[src/rtl/uart_pkg.sv]
// Shared register map, bit indices and FSM encodings for uart_fifo_slave.
package uart_pkg;

    localparam logic [31:0] ADDR_CTRL   = 32'd0;
    localparam logic [31:0] ADDR_BAUD   = 32'd1;
    localparam logic [31:0] ADDR_TXDATA = 32'd2;
    localparam logic [31:0] ADDR_RXDATA = 32'd3;
    localparam logic [31:0] ADDR_STATUS = 32'd4;

    localparam int unsigned CTRL_TX_EN    = 0;
    localparam int unsigned CTRL_RX_EN    = 1;
    localparam int unsigned CTRL_STOP2    = 2;
    localparam int unsigned CTRL_IRQ_RXNE = 3;
    localparam int unsigned CTRL_IRQ_TXE  = 4;
    localparam int unsigned CTRL_PAR_EN   = 5;
    localparam int unsigned CTRL_PAR_ODD  = 6;

    localparam int unsigned ST_TX_FULL   = 0;
    localparam int unsigned ST_TX_EMPTY  = 1;
    localparam int unsigned ST_RX_FULL   = 2;
    localparam int unsigned ST_RX_EMPTY  = 3;
    localparam int unsigned ST_TX_BUSY   = 4;
    localparam int unsigned ST_OVERRUN   = 5;
    localparam int unsigned ST_FRAME_ERR = 6;
    localparam int unsigned ST_PAR_ERR   = 7;

    typedef enum logic [2:0] {TxIdle, TxStart, TxData, TxParity, TxStop} tx_state_e;
    typedef enum logic [2:0] {RxIdle, RxStart, RxData, RxParity, RxStop} rx_state_e;

endpackage

[src/rtl/uart_sync_fifo.sv]
// First-word-fall-through synchronous FIFO; a pop on a full FIFO frees room for a same-cycle push.
module uart_sync_fifo #(
    parameter int unsigned WIDTH = 8,
    parameter int unsigned DEPTH = 16
) (
    input  logic                     clk_i,
    input  logic                     rst_i,
    input  logic                     push_i,
    input  logic                     pop_i,
    input  logic [WIDTH-1:0]         din_i,
    output logic [WIDTH-1:0]         dout_o,
    output logic                     full_o,
    output logic                     empty_o,
    output logic [$clog2(DEPTH):0]   count_o
);
    localparam int unsigned AW = $clog2(DEPTH);

    logic [WIDTH-1:0] mem_q [DEPTH];
    logic [AW-1:0]    wr_q, rd_q;
    logic [AW:0]      cnt_q;
    logic             do_push, do_pop;

    assign empty_o = (cnt_q == '0);
    assign full_o  = (cnt_q == (AW+1)'(DEPTH));
    assign count_o = cnt_q;
    assign dout_o  = mem_q[rd_q];
    assign do_pop  = pop_i && !empty_o;
    assign do_push = push_i && (!full_o || do_pop);

    always_ff @(posedge clk_i) begin
        if (do_push) mem_q[wr_q] <= din_i;
    end

    always_ff @(posedge clk_i) begin
        if (rst_i) begin
            wr_q  <= '0;
            rd_q  <= '0;
            cnt_q <= '0;
        end else begin
            if (do_push) wr_q <= wr_q + 1'b1;
            if (do_pop)  rd_q <= rd_q + 1'b1;
            cnt_q <= cnt_q + (AW+1)'(do_push) - (AW+1)'(do_pop);
        end
    end
endmodule

[src/rtl/uart_fifo_slave.sv]
// Memory-mapped UART slave with TX/RX FIFOs, sticky status and level interrupt.
// Parity generation/checking is built only when UART_PARITY_EN is defined.
module uart_fifo_slave
    import uart_pkg::*;
#(
    parameter int unsigned DATA_W     = 8,
    parameter int unsigned FIFO_DEPTH = 16,
    parameter int unsigned DIV_W      = 16,
    parameter int unsigned DIV_RST    = 13021
) (
    input  logic        i_Clk,
    input  logic        i_Rst,
    input  logic        i_WEnable,
    input  logic [31:0] i_WAddr,
    input  logic [31:0] i_WData,
    input  logic        i_REnable,
    input  logic [31:0] i_RAddr,
    output logic [31:0] o_RData,
    output logic        o_Err,
    input  logic        i_Rx,
    output logic        o_Tx,
    output logic        o_Irq
);
`ifdef UART_PARITY_EN
    localparam logic [6:0] CtrlMask = 7'h7f;
`else
    localparam logic [6:0] CtrlMask = 7'h1f;
`endif
    localparam int unsigned CW = $clog2(FIFO_DEPTH) + 1;
    localparam int unsigned BW = $clog2(DATA_W);
    localparam logic [BW-1:0]    BitLast = BW'(DATA_W - 1);
    localparam logic [DIV_W-1:0] BaudMin = DIV_W'(2);

    logic [6:0]       ctrl_q;
    logic [DIV_W-1:0] baud_q;
    logic             overrun_q, ferr_q, perr_q, err_q;
    logic [31:0]      rdata_q, rdata_d, status;
    logic             par_en, par_odd, tx_busy, bus_err;

    logic              tx_push, tx_pop, tx_full, tx_empty;
    logic [DATA_W-1:0] tx_dout;
    logic [CW-1:0]     tx_count;
    logic              rx_pop, rx_full, rx_empty;
    logic [DATA_W-1:0] rx_dout;
    logic [CW-1:0]     rx_count;

    tx_state_e         tx_state_q;
    logic [DIV_W-1:0]  tx_div_q, tx_cnt_q;
    logic [DATA_W-1:0] tx_shift_q;
    logic [BW-1:0]     tx_bit_q;
    logic              tx_par_q, tx_stop2_q, tx_q;

    rx_state_e         rx_state_q;
    logic [DIV_W-1:0]  rx_div_q, rx_cnt_q;
    logic [DATA_W-1:0] rx_shift_q;
    logic [BW-1:0]     rx_bit_q;
    logic              rx_s1_q, rx_s2_q, rx_prev_q, rx_pbad_q;
    logic              rx_push_q, rx_ferr_q, rx_perr_q;

    assign par_en  = ctrl_q[CTRL_PAR_EN];
    assign par_odd = ctrl_q[CTRL_PAR_ODD];
    assign tx_busy = (tx_state_q != TxIdle);
    assign tx_push = i_WEnable && (i_WAddr == ADDR_TXDATA);
    assign tx_pop  = !tx_busy && ctrl_q[CTRL_TX_EN] && !tx_empty;
    assign rx_pop  = i_REnable && (i_RAddr == ADDR_RXDATA);
    assign bus_err = (i_WEnable && (i_WAddr > ADDR_STATUS || i_WAddr == ADDR_RXDATA
                                    || (tx_push && tx_full && !tx_pop)))
                   || (i_REnable && (i_RAddr > ADDR_STATUS || i_RAddr == ADDR_TXDATA));

    assign o_RData = rdata_q;
    assign o_Err   = err_q;
    assign o_Tx    = tx_q;
    assign o_Irq   = (ctrl_q[CTRL_IRQ_RXNE] & ~rx_empty)
                   | (ctrl_q[CTRL_IRQ_TXE] & tx_empty & ~tx_busy)
                   | overrun_q | ferr_q | perr_q;

    uart_sync_fifo #(.WIDTH(DATA_W), .DEPTH(FIFO_DEPTH)) u_tx_fifo (
        .clk_i(i_Clk), .rst_i(i_Rst), .push_i(tx_push), .pop_i(tx_pop),
        .din_i(i_WData[DATA_W-1:0]), .dout_o(tx_dout), .full_o(tx_full),
        .empty_o(tx_empty), .count_o(tx_count)
    );

    uart_sync_fifo #(.WIDTH(DATA_W), .DEPTH(FIFO_DEPTH)) u_rx_fifo (
        .clk_i(i_Clk), .rst_i(i_Rst), .push_i(rx_push_q), .pop_i(rx_pop),
        .din_i(rx_shift_q), .dout_o(rx_dout), .full_o(rx_full),
        .empty_o(rx_empty), .count_o(rx_count)
    );

    always_comb begin
        status               = '0;
        status[ST_TX_FULL]   = tx_full;
        status[ST_TX_EMPTY]  = tx_empty;
        status[ST_RX_FULL]   = rx_full;
        status[ST_RX_EMPTY]  = rx_empty;
        status[ST_TX_BUSY]   = tx_busy;
        status[ST_OVERRUN]   = overrun_q;
        status[ST_FRAME_ERR] = ferr_q;
        status[ST_PAR_ERR]   = perr_q;
        status[15:8]         = 8'(rx_count);
    end

    always_comb begin
        rdata_d = '0;
        case (i_RAddr)
            ADDR_CTRL:   rdata_d = 32'(ctrl_q);
            ADDR_BAUD:   rdata_d = 32'(baud_q);
            ADDR_RXDATA: rdata_d = rx_empty ? '0 : 32'(rx_dout);
            ADDR_STATUS: rdata_d = status;
            default:     rdata_d = '0;
        endcase
    end

    // Sticky flags: a hardware set in the same cycle as a write-1-to-clear wins.
    always_ff @(posedge i_Clk) begin
        if (i_Rst) begin
            ctrl_q    <= '0;
            baud_q    <= DIV_W'(DIV_RST);
            overrun_q <= 1'b0;
            ferr_q    <= 1'b0;
            perr_q    <= 1'b0;
            rdata_q   <= '0;
            err_q     <= 1'b0;
        end else begin
            err_q <= bus_err;
            if (i_REnable) rdata_q <= rdata_d;
            if (i_WEnable && i_WAddr == ADDR_CTRL) ctrl_q <= i_WData[6:0] & CtrlMask;
            if (i_WEnable && i_WAddr == ADDR_BAUD) begin
                baud_q <= (i_WData[DIV_W-1:0] < BaudMin) ? BaudMin : i_WData[DIV_W-1:0];
            end
            if (i_WEnable && i_WAddr == ADDR_STATUS) begin
                overrun_q <= overrun_q & ~i_WData[ST_OVERRUN];
                ferr_q    <= ferr_q & ~i_WData[ST_FRAME_ERR];
                perr_q    <= perr_q & ~i_WData[ST_PAR_ERR];
            end
            if (rx_push_q && rx_full && !rx_pop) overrun_q <= 1'b1;
            if (rx_ferr_q) ferr_q <= 1'b1;
            if (rx_perr_q) perr_q <= 1'b1;
        end
    end

    // Divisor and stop-bit count are latched at frame start so mid-frame writes wait a frame.
    always_ff @(posedge i_Clk) begin
        if (i_Rst) begin
            tx_state_q <= TxIdle;
            tx_q       <= 1'b1;
            tx_div_q   <= '0;
            tx_cnt_q   <= '0;
            tx_shift_q <= '0;
            tx_bit_q   <= '0;
            tx_par_q   <= 1'b0;
            tx_stop2_q <= 1'b0;
        end else if (tx_state_q == TxIdle) begin
            if (tx_pop) begin
                tx_state_q <= TxStart;
                tx_q       <= 1'b0;
                tx_shift_q <= tx_dout;
                tx_div_q   <= baud_q;
                tx_cnt_q   <= baud_q - 1'b1;
                tx_bit_q   <= '0;
                tx_par_q   <= (^tx_dout) ^ par_odd;
                tx_stop2_q <= ctrl_q[CTRL_STOP2];
            end
        end else if (tx_cnt_q != '0) begin
            tx_cnt_q <= tx_cnt_q - 1'b1;
        end else begin
            tx_cnt_q <= tx_div_q - 1'b1;
            case (tx_state_q)
                TxStart: begin
                    tx_state_q <= TxData;
                    tx_q       <= tx_shift_q[0];
                    tx_shift_q <= tx_shift_q >> 1;
                end
                TxData: begin
                    if (tx_bit_q != BitLast) begin
                        tx_bit_q   <= tx_bit_q + 1'b1;
                        tx_q       <= tx_shift_q[0];
                        tx_shift_q <= tx_shift_q >> 1;
                    end else if (par_en) begin
                        tx_state_q <= TxParity;
                        tx_q       <= tx_par_q;
                    end else begin
                        tx_state_q <= TxStop;
                        tx_q       <= 1'b1;
                    end
                end
                TxParity: begin
                    tx_state_q <= TxStop;
                    tx_q       <= 1'b1;
                end
                TxStop: begin
                    if (tx_stop2_q) tx_stop2_q <= 1'b0;
                    else tx_state_q <= TxIdle;
                end
                default: tx_state_q <= TxIdle;
            endcase
        end
    end

    always_ff @(posedge i_Clk) begin
        if (i_Rst) begin
            rx_s1_q    <= 1'b1;
            rx_s2_q    <= 1'b1;
            rx_prev_q  <= 1'b1;
            rx_state_q <= RxIdle;
            rx_div_q   <= '0;
            rx_cnt_q   <= '0;
            rx_shift_q <= '0;
            rx_bit_q   <= '0;
            rx_pbad_q  <= 1'b0;
            rx_push_q  <= 1'b0;
            rx_ferr_q  <= 1'b0;
            rx_perr_q  <= 1'b0;
        end else begin
            rx_s1_q   <= i_Rx;
            rx_s2_q   <= rx_s1_q;
            rx_prev_q <= rx_s2_q;
            rx_push_q <= 1'b0;
            rx_ferr_q <= 1'b0;
            rx_perr_q <= 1'b0;
            if (rx_state_q == RxIdle) begin
                if (ctrl_q[CTRL_RX_EN] && rx_prev_q && !rx_s2_q) begin
                    rx_state_q <= RxStart;
                    rx_div_q   <= baud_q;
                    rx_cnt_q   <= (baud_q >> 1) - 1'b1;
                    rx_bit_q   <= '0;
                    rx_pbad_q  <= 1'b0;
                end
            end else if (rx_cnt_q != '0) begin
                rx_cnt_q <= rx_cnt_q - 1'b1;
            end else begin
                rx_cnt_q <= rx_div_q - 1'b1;
                case (rx_state_q)
                    RxStart: rx_state_q <= rx_s2_q ? RxIdle : RxData;
                    RxData: begin
                        rx_shift_q <= {rx_s2_q, rx_shift_q[DATA_W-1:1]};
                        if (rx_bit_q != BitLast) rx_bit_q <= rx_bit_q + 1'b1;
                        else rx_state_q <= par_en ? RxParity : RxStop;
                    end
                    RxParity: begin
                        rx_pbad_q  <= rx_s2_q != ((^rx_shift_q) ^ par_odd);
                        rx_state_q <= RxStop;
                    end
                    RxStop: begin
                        rx_state_q <= RxIdle;
                        if (!rx_s2_q) begin
                            rx_ferr_q <= 1'b1;
                        end else begin
                            rx_push_q <= 1'b1;
                            rx_perr_q <= rx_pbad_q;
                        end
                    end
                    default: rx_state_q <= RxIdle;
                endcase
            end
        end
    end
endmodule
[config.mk]
export PLATFORM = asap7
export DESIGN_NAME = uart_fifo_slave
export DESIGN_NICKNAME = d
export VERILOG_FILES = /design/src/rtl/uart_pkg.sv /design/src/rtl/uart_sync_fifo.sv /design/src/rtl/uart_fifo_slave.sv
export SDC_FILE = /design/constraint.sdc
export NUM_CORES = 1
export LEC_CHECK = 0
export ABC_AREA = 1
export BUFFER_PORTS_ARGS = -buffer_cell BUFx4_ASAP7_75t_R
export CORE_ASPECT_RATIO = 0.9
export CORE_MARGIN = 1
export CORE_UTILIZATION = 45
export CORNER = BC
export DETAILED_ROUTE_END_ITERATION = 6
export GPL_TIMING_DRIVEN = 0
export PLACE_DENSITY = 0.64
export REMOVE_ABC_BUFFERS = 1
export SLEW_MARGIN = 20
export SYNTH_ARGS = -nofsm -noshare
export SYNTH_HDL_FRONTEND = slang
export SYNTH_SLANG_ARGS = --single-unit
[constraint.sdc]
# times in ps, capacitances in fF
create_clock -name i_Clk -period 342 [get_ports i_Clk]
set_input_delay 0 -clock i_Clk [delete_from_list [all_inputs] [get_ports i_Clk]]
set_output_delay 0 -clock i_Clk [all_outputs]
set_load 2 [all_outputs]
==> impl_metrics.toml, run 1 <==
[drt]
vias_per_cell = 7.97
wl_per_cell_um = 2.56
final_antenna_net_count = 0
dr.pass1.iters = 4
drc_errors = 0
first_iter_violations = 357
finalWirelength_mm = 7.32
via_count = 22800

[global_route]
top_usage_layer = "M2"
grt_first_pass_wirelength_mm = 11.1
gr-total-overflow = 0
grt_max_degree = 59
grtUsagem2_pct = 26.1
grt_use_m3_pct = 21.7
m4_usage_pct = 1.52
grt_pass1_vias = 20700
grt_usage_pct = 10.5

[clocking]
clock_sinks = 432
cts_root_buf = "BUFx8"
htreeDepth = 1
clkSlewWorstSetupHoldPaths_ps = 16
cts_tree = "built"
numCtsBuffers = 24
clock_latency_ps = 75
clk_path_buf_depth = 3

[placement]
dp_slack_ps = -129
dp_hpwl_mm = 4.71
postPlaceCellArea_um2 = 324
dpl.cell_count = 2678
gp_congestion = 0.572
numPortBuffers = 103

[power]
leakage_nw = 239
powerDensity_mw_per_mm2 = 13800
seqPwrFrac_pct = 44.9
switching_power_w = 0.00141
combinationalPowerShare_pct = 21.2
sw_frac_of_total_pct = 29.3
vdd_ir_drop_max_mv = 5.24
clockPowerShare_pct = 33.9
internal-power_w = 0.00339

[sta]
tns_ps = 0
hold_viol_final = 0
finalSetupViolations = 0
fin_crit_sh_pct = 99.1
finClkSkew_ps = 9.40
fmax_mhz = 2950
period_needed_ps = 339
maxSlewViolCount = 0
tightest_slew_ps = 230
relSlewSlack_pct = 28.2
finalWorstSetupSlack_ps = 3.06
rsz0062_at_grt = "false"

[synth]
ys_warn_count = 1
synth_comb_area_leader = "compound AO/OA/AOI/OAI gates"
synth_adder_area_share_pct = 0.128
synthTopCellsByArea = "DFFHQNx1 (39%), AO21x1 (18%), OAI21x1 (10%), NAND2x1 (4.0%), BUFx2 (3.7%)"
synth.largest_area_cell = "DFFHQNx1"
synth_top_area_share_pct = 39.4
syn_avg_cell_area_um2 = 0.127
synth_xor_xnor_area_share_pct = 1.46
ys_seq_area_share_pct = 39.4
synth-simple-area-share_pct = 14.3
synth-seq-cells = 432
synth_area_um2 = 319
synthCells = 2514
synth_cell_types = 42
synth-compound-area-share_pct = 37.2
synth_ff_type = "DFFHQNx1"
synthArstFlopShare_pct = 0

[finish]
antenna_cells = 0
layout.cells.most_common = "AO21x1"
syn_to_final_growth_pct = 8.83
nets = 2709
stdcell_count = 2857
drive_gt1_share_pct = 22.7
fin_util_pct = 49.4
design_area_um2 = 348
final_cell_mix = "AO21x1 (673), DFFHQNx1 (427), OAI21x1 (285)"

[floorplan]
die-area_um2 = 821
dieWidth_um = 30.1
fp.dieH_um = 27.3
io_pins = 136
initial_core_util_pct = 45.4
core_area_um2 = 704
row_count = 93

[setup_path]
path_cells = "BUFx16f -> INVx2 -> BUFx12f -> BUFx16f -> AO21x1 -> AO21x1 -> AO21x1 -> AO21x1 -> AND2x2 -> AO221x1 -> AOI21x1"
max_stage_delay_ps = 74
cp.required_ps = 400
cp-end-kind = "flop"
cp_max_fo = 33
path_buf_inv = 4
critPathMostFrequentCell = "AO21x1"
critPathArrivalTime_ps = 397
crit_slowest_cell = "DFFHQNx3"
critical_path_class = "flop to flop"
critPathLaunchType = "flop"
crit_family = "buffers and inverters"

[run_status]
status = "complete, no violations"

[hold_path]
holdCritPathClass = "input pin to flop"
worstHoldStart = "i_RAddr[3]"

[run]
maxCapViolCount = 0
==> cells by family after synthesis <==
logic type,after synthesis
buffers and inverters,388
adders and majority gates,2
AOI/OAI and AO/OA,1189
other,1
DFF,432
xor gates and xnor gates,29
and+or+nand+nor,473
==> registers in the layout, summed over array words and instances (netlist names), 3 cells and up, named ones only <==
signal,count
ctrl_q,5
rx_cnt_q,16
u_rx_fifo.rd_q,4
u_tx_fifo.wr_q,4
rx_state_q,3
tx_state_q,3
u_tx_fifo.rd_q,4
rx_div_q,16
tx_bit_q,3
u_rx_fifo.wr_q,4
rx_shift_q,8
baud_q,16
o_RData,16
u_rx_fifo.mem_q,128
tx_cnt_q,16
u_rx_fifo.count_o,5
tx_div_q,16
tx_shift_q,8
u_tx_fifo.mem_q,128
u_tx_fifo.count_o,5
rx_bit_q,3
==> per-layer routing <==
layer | up-vias | wire length, um
M7 | - | 0
M6 | 0 | 1
M5 | 2 | 144
M4 | 121 | 573
M3 | 1175 | 3580
M2 | 12700 | 3010
M1 | 8771 | -
==> repair_timing <==
action | in CTS | in global routing
endpoints found under the setup margin | 276 | 18
pin swaps | 4 | 1
hold buffers | 125 | 0
gates resized for setup | 24 | 4
setup buffers | 8 | 0
endpoints found under the hold margin | 81 | 0
cloned | 2 | 0
==> per-stage QoR <==
step | power, W | hold WS, ps
after floorplan | 0.00304 | -5.27
after global placement | 0.00320 | 20.2
after detailed placement | 0.00321 | 20.8
after CTS | 0.00481 | 0.121
after global routing | 0.00491 | 1.20
final | 0.00480 | 4.73
==> Yosys cell counts, drive strengths merged, types with 20 or more instances <==
| library cell | count |
|---|---|
| OR4 | 20 |
| AND2 | 90 |
| INV | 194 |
| OAI21 | 285 |
| AOI21 | 81 |
| BUF | 194 |
| AND3 | 70 |
| DFFHQN | 432 |
| NAND2 | 157 |
| AO21 | 673 |
| OA21 | 85 |
| NOR2 | 92 |
| OA211 | 39 |
| XOR2 | 25 |
==> tightest hold or removal path: cells and delay by family <==
kind | cells | cell delay (ps)
buffers and inverters | 2 | 21
and+or+nand+nor | 1 | 41
AOI/OAI and AO/OA | 2 | 28
==> path summary, 6_finish.rpt <==
| path | end | slack, ps | cells after the start |
|---|---|---|---|
| setup reg to reg | tx_shift_q[4] | 3 | 11 |
| hold / removal | o_RData[2] | 5 | 5 |
| setup / recovery | tx_shift_q[4] | 3 | 11 |
| hold reg to reg | rx_s2_q | 30 | 1 |
==> final cells by class <==
class,count,area (um^2)
inverters,194,8.70
fillers,3474,356
multi-input cells,1695,171
repair buffers,243,22.5
well taps,233,6.79
clock inverters,8,1.36
clock buffers,36,10.6
flip-flops and latches,432,126
tie cells,16,0.700
==> power groups by stage <==
stage	Sequential (W)	Combinational, W	Clock, W
floorplan	0.00220	0.000834	0
global placement	0.00222	0.000981	0
detailed placement	0.00222	0.000988	0
CTS	0.00215	0.00102	0.00163
global route	0.00216	0.00106	0.00169
finish	0.00215	0.00102	0.00162
Power figures use the tool's default switching activity.
==> run 2: changes to the inputs <==
--- a/config.mk
+++ b/config.mk
@@ -7,7 +7,7 @@
 export LEC_CHECK = 0
 export ABC_AREA = 1
 export BUFFER_PORTS_ARGS = -buffer_cell BUFx4_ASAP7_75t_R
-export CORE_ASPECT_RATIO = 0.9
+export CORE_ASPECT_RATIO = 1.1
 export CORE_MARGIN = 1
 export CORE_UTILIZATION = 45
 export CORNER = BC
==> impl_metrics.toml, run 2 (same netlist as run 1, synthesis figures left out) <==
[run_status]
status = "finished, violations left"
violations = "setup timing"

[sta]
finClkSkew_ps = 7.06
relSlewSlack_pct = 32.1
finalSetupViolations = 1
fin_crit_sh_pct = 100
period_needed_ps = 343
maxSlewViolCount = 0
hold_viol_final = 0
tightest_slew_ps = 217
finalWorstSetupSlack_ps = -1.29
fmax_mhz = 2910
rsz0062_at_grt = "false"

[finish]
nets = 2697
fillers = 3489
layout.cells.most_common = "AO21x1"
drive_gt1_share_pct = 22.2
largestRegisters = "u_rx_fifo.mem_q x128, u_tx_fifo.mem_q x128"
antenna_cells = 0
multi_input_area_um2 = 171
fin_util_pct = 49.0
syn_to_final_growth_pct = 8.09
seq_area_um2 = 126
final_cell_mix = "AO21x1 (673), DFFHQNx1 (427), OAI21x1 (285)"
design_area_um2 = 345

[clocking]
numCtsBuffers = 22
htreeDepth = 1
cts_root_buf = "BUFx8"
clk_path_buf_depth = 3
clock_sinks = 432
cts_tree = "built"
clkSlewWorstSetupHoldPaths_ps = 15
clock_latency_ps = 73

[global_route]
gr-total-overflow = 0
grt_usage_pct = 10.5
grt_first_pass_wirelength_mm = 11.3
grt_max_degree = 57
grt_pass1_vias = 20800

[drt]
vias_per_cell = 7.95
dr.pass1.iters = 4
final_antenna_net_count = 0
first_iter_violations = 490
wl_per_cell_um = 2.57
drc_errors = 0
via_count = 22800
finalWirelength_mm = 7.38

[setup_path]
cp-end-kind = "flop"
critPathArrivalTime_ps = 399
critPathLaunchType = "flop"
critical_path_class = "flop to flop"
cp.required_ps = 398
cp_max_fo = 37

[power]
vdd_ir_drop_max_mv = 5.54
powerDensity_mw_per_mm2 = 13400
leakage_nw = 237

[floorplan]
dieWidth_um = 27.4
die-area_um2 = 820
initial_core_util_pct = 45.4
row_count = 103
core_area_um2 = 704
fp.dieH_um = 29.9
io_pins = 136

[run]
maxCapViolCount = 0

[placement]
dp_hpwl_mm = 4.81
dp_slack_ps = -125
gp_congestion = 0.573
numPortBuffers = 103
postPlaceCellArea_um2 = 325

[hold_path]
holdCritPathClass = "input pin to flop"
[run 2: cell count changes in the layout (fill, tap and decap cells not counted), sizes merged]
cell     change
BUF          -9
CKINVDC      -3
INV          -3
[run 2: final timing paths]
check	start	end	slack (ps)	cells past startpoint
min reg2reg	rx_s1_q	rx_s2_q	32	1
max reg2reg	flop	tx_shift_q[0]	-1	10
min	i_RAddr[0]	o_RData[7]	4	6
max	flop	tx_shift_q[0]	-1	10
[run 2: report_power, final]
| group | total, W | internal [W] | switching (W) |
|---|---|---|---|
| combinational | 0.00101 | 0.000431 | 0.000579 |
| sequential | 0.00215 | 0.00205 | 0.000104 |
| clock | 0.00146 | 0.000787 | 0.000669 |
| total | 0.00462 | 0.00327 | 0.00135 |
[run 2: what timing repair did]
item,CTS,global route
setup buffers,8,0
hold buffers,115,0
gates resized for setup,21,5
pin swaps,4,1
hold endpoints to repair,98,0
gates cloned,2,0
setup endpoints to repair,275,17
[run 2: cell type report]
type / count / share of cell area, %
Inverter: 194 / 2.53
Tap cell: 258 / 2.18
Clock inverter: 2 / 0.0422
Timing Repair Buffer: 233 / 6.33
Tie cell: 16 / 0.203
Sequential cell: 432 / 36.5
Clock buffer: 37 / 2.77
Multi-Input combinational cell: 1695 / 49.4
[run 2: metrics by stage]
stage / setup TNS (ps) / std cells / power [W] / hold WS (ps)
finish: -1.29 / 2867 / 0.00462 / 3.52
global route: 0 / 2867 / 0.00472 / 2.03
CTS: 0 / 2867 / 0.00463 / 0.300
detailed placement: -19344 / 2703 / 0.00320 / 20.8
global placement: -28564 / 2696 / 0.00320 / 20.6
floorplan: -5603 / 2335 / 0.00304 / -5.27
[run 2: layer usage]
layer | routed length, um | vias up | track usage, %
M6 | 0 | 0 | 0
M3 | 3890 | 1141 | 23.5
M1 | - | 8743 | -
M5 | 168 | 2 | 1.76
M4 | 543 | 140 | 1.58
M2 | 2770 | 12800 | 23.9
M7 | 0 | - | 0
[run 2: critical path, cell delays in order, from the launching register on]
cell,delay (ps)
DFFHQNx3,80
BUFx16f,30
INVx3,36
BUFx16f,30
AO21x1,20
AO21x1,17
AO21x1,18
AO21x1,19
AND2x2,16
AO221x1,22
AOI21x1,9
==> run 3: changes to the inputs <==
--- a/config.mk
+++ b/config.mk
@@ -14,7 +14,9 @@
 export DETAILED_ROUTE_END_ITERATION = 6
 export GPL_TIMING_DRIVEN = 0
 export PLACE_DENSITY = 0.64
+export RECOVER_POWER = 100
 export REMOVE_ABC_BUFFERS = 1
+export SKIP_CTS_REPAIR_TIMING = 1
 export SLEW_MARGIN = 20
 export SYNTH_ARGS = -nofsm -noshare
 export SYNTH_HDL_FRONTEND = slang
==> impl_metrics.toml, run 3 (same netlist as run 1, synthesis figures left out) <==
[sta]
tns_ps = -0.399
period_needed_ps = 342
relSlewSlack_pct = -0.512
fin_crit_sh_pct = 100
finalSetupViolations = 1
hold_slack_ps = 0.992
hold_viol_final = 0
finalWorstSetupSlack_ps = -0.399
fmax_mhz = 2920
maxSlewViolCount = 14
tightest_slew_ps = 322
finClkSkew_ps = 9.47
rsz0062_at_grt = "false"

[clocking]
htreeDepth = 1
numCtsBuffers = 22
clk_path_buf_depth = 3
clock_latency_ps = 73
clock_sinks = 432
cts_root_buf = "BUFx8"
clkSlewWorstSetupHoldPaths_ps = 18
cts_tree = "built"

[global_route]
gr-total-overflow = 0
grt_first_pass_wirelength_mm = 11.0
grt_usage_pct = 10.2
grt_max_degree = 62
grt_pass1_vias = 20100

[drt]
wirelength_m2_mm = 2.77
final_antenna_net_count = 0
drc_errors = 0
via_count = 22700
wl_m4_um = 534
vias_per_cell = 7.93
dr.pass1.iters = 6
finalWirelength_mm = 7.34
first_iter_violations = 555
wl_per_cell_um = 2.56
wl_m3_mm = 3.86

[floorplan]
core_area_um2 = 704
die-area_um2 = 820
dieWidth_um = 27.4
row_count = 103
fp.dieH_um = 29.9
io_pins = 136
initial_core_util_pct = 45.4

[setup_path]
cp-end-kind = "flop"
critPathArrivalTime_ps = 397
cp.required_ps = 397
critical_path_class = "flop to flop"
critPathLaunchType = "flop"
cp_max_fo = 37

[finish]
largestRegisters = "u_rx_fifo.mem_q x128, u_tx_fifo.mem_q x128"
syn_to_final_growth_pct = 7.68
drive_gt1_share_pct = 21.5
fin_util_pct = 48.8
antenna_cells = 0
stdcell_count = 2864
final_cell_mix = "AO21x1 (673), DFFHQNx1 (426), OAI21x1 (285)"
layout.cells.most_common = "AO21x1"
nets = 2694

[run_status]
violations = "slew limit, setup timing"
status = "finished, violations left"

[power]
powerDensity_mw_per_mm2 = 13400
leakage_nw = 236
vdd_ir_drop_max_mv = 5.37
total_power_w = 0.00461

[placement]
numPortBuffers = 103
dpl.cell_count = 2703
dp_hpwl_mm = 4.81
gp_congestion = 0.573

[run]
maxCapViolCount = 0

[hold_path]
holdCritPathClass = "input pin to flop"
## run 3: cell count changes in the layout (fill, tap and decap cells not counted), sizes merged
cell  before  now
BUF      270  267
## run 3: final timing paths
path                   start       endpoint  slack [ps]  cells past startpoint
setup / recovery        flop  tx_shift_q[0]        -0.4                     10
hold / removal    i_WData[9]      baud_q[0]           1                      6
setup reg to reg        flop  tx_shift_q[0]        -0.4                     10
hold reg to reg      rx_s1_q        rx_s2_q          32                      1
## run 3: cell type report
cell class,count,area [um^2]
clock buffers,37,9.58
flip-flops and latches,432,126
clock inverters,2,0.146
repair buffers,230,21.5
fillers,3491,360
multi-input cells,1695,170
inverters,194,8.65
well taps,258,7.52
tie cells,16,0.700
## run 3: through the flow
step	instance area, um^2	worst slack (ps)
after floorplan	305	-120
after global placement	323	-269
after detailed placement	325	-125
after CTS	335	-132
after global routing	344	0.729
final	344	-0.399
## run 3: power by group
part | internal (W) | switching [W]
combinational | 0.000432 | 0.000576
sequential | 0.00205 | 0.000104
clock | 0.000787 | 0.000668
total | 0.00327 | 0.00135
## run 3: worst max-delay path: stages, from the launching register on
cell and delay [ps]:
DFFHQNx3 80, BUFx16f 31, INVx3 35, BUFx16f 31, AO21x1 20, AO21x1 17, AO21x1 18, AO21x1 19
AND2x2 16, AO221x1 22, AOI21x1 9
## run 3: routing by layer
| layer | up-vias | global-route usage, % | share of wire (%) |
|---|---|---|---|
| M2 | 12700 | 23.4 | 38 |
| M6 | 0 | 0 | 0 |
| M7 | - | 0 | 0 |
| M3 | 1087 | 22.6 | 53 |
| M5 | 0 | 1.61 | 2.3 |
| M4 | 134 | 1.50 | 7.3 |
| M1 | 8736 | - | - |
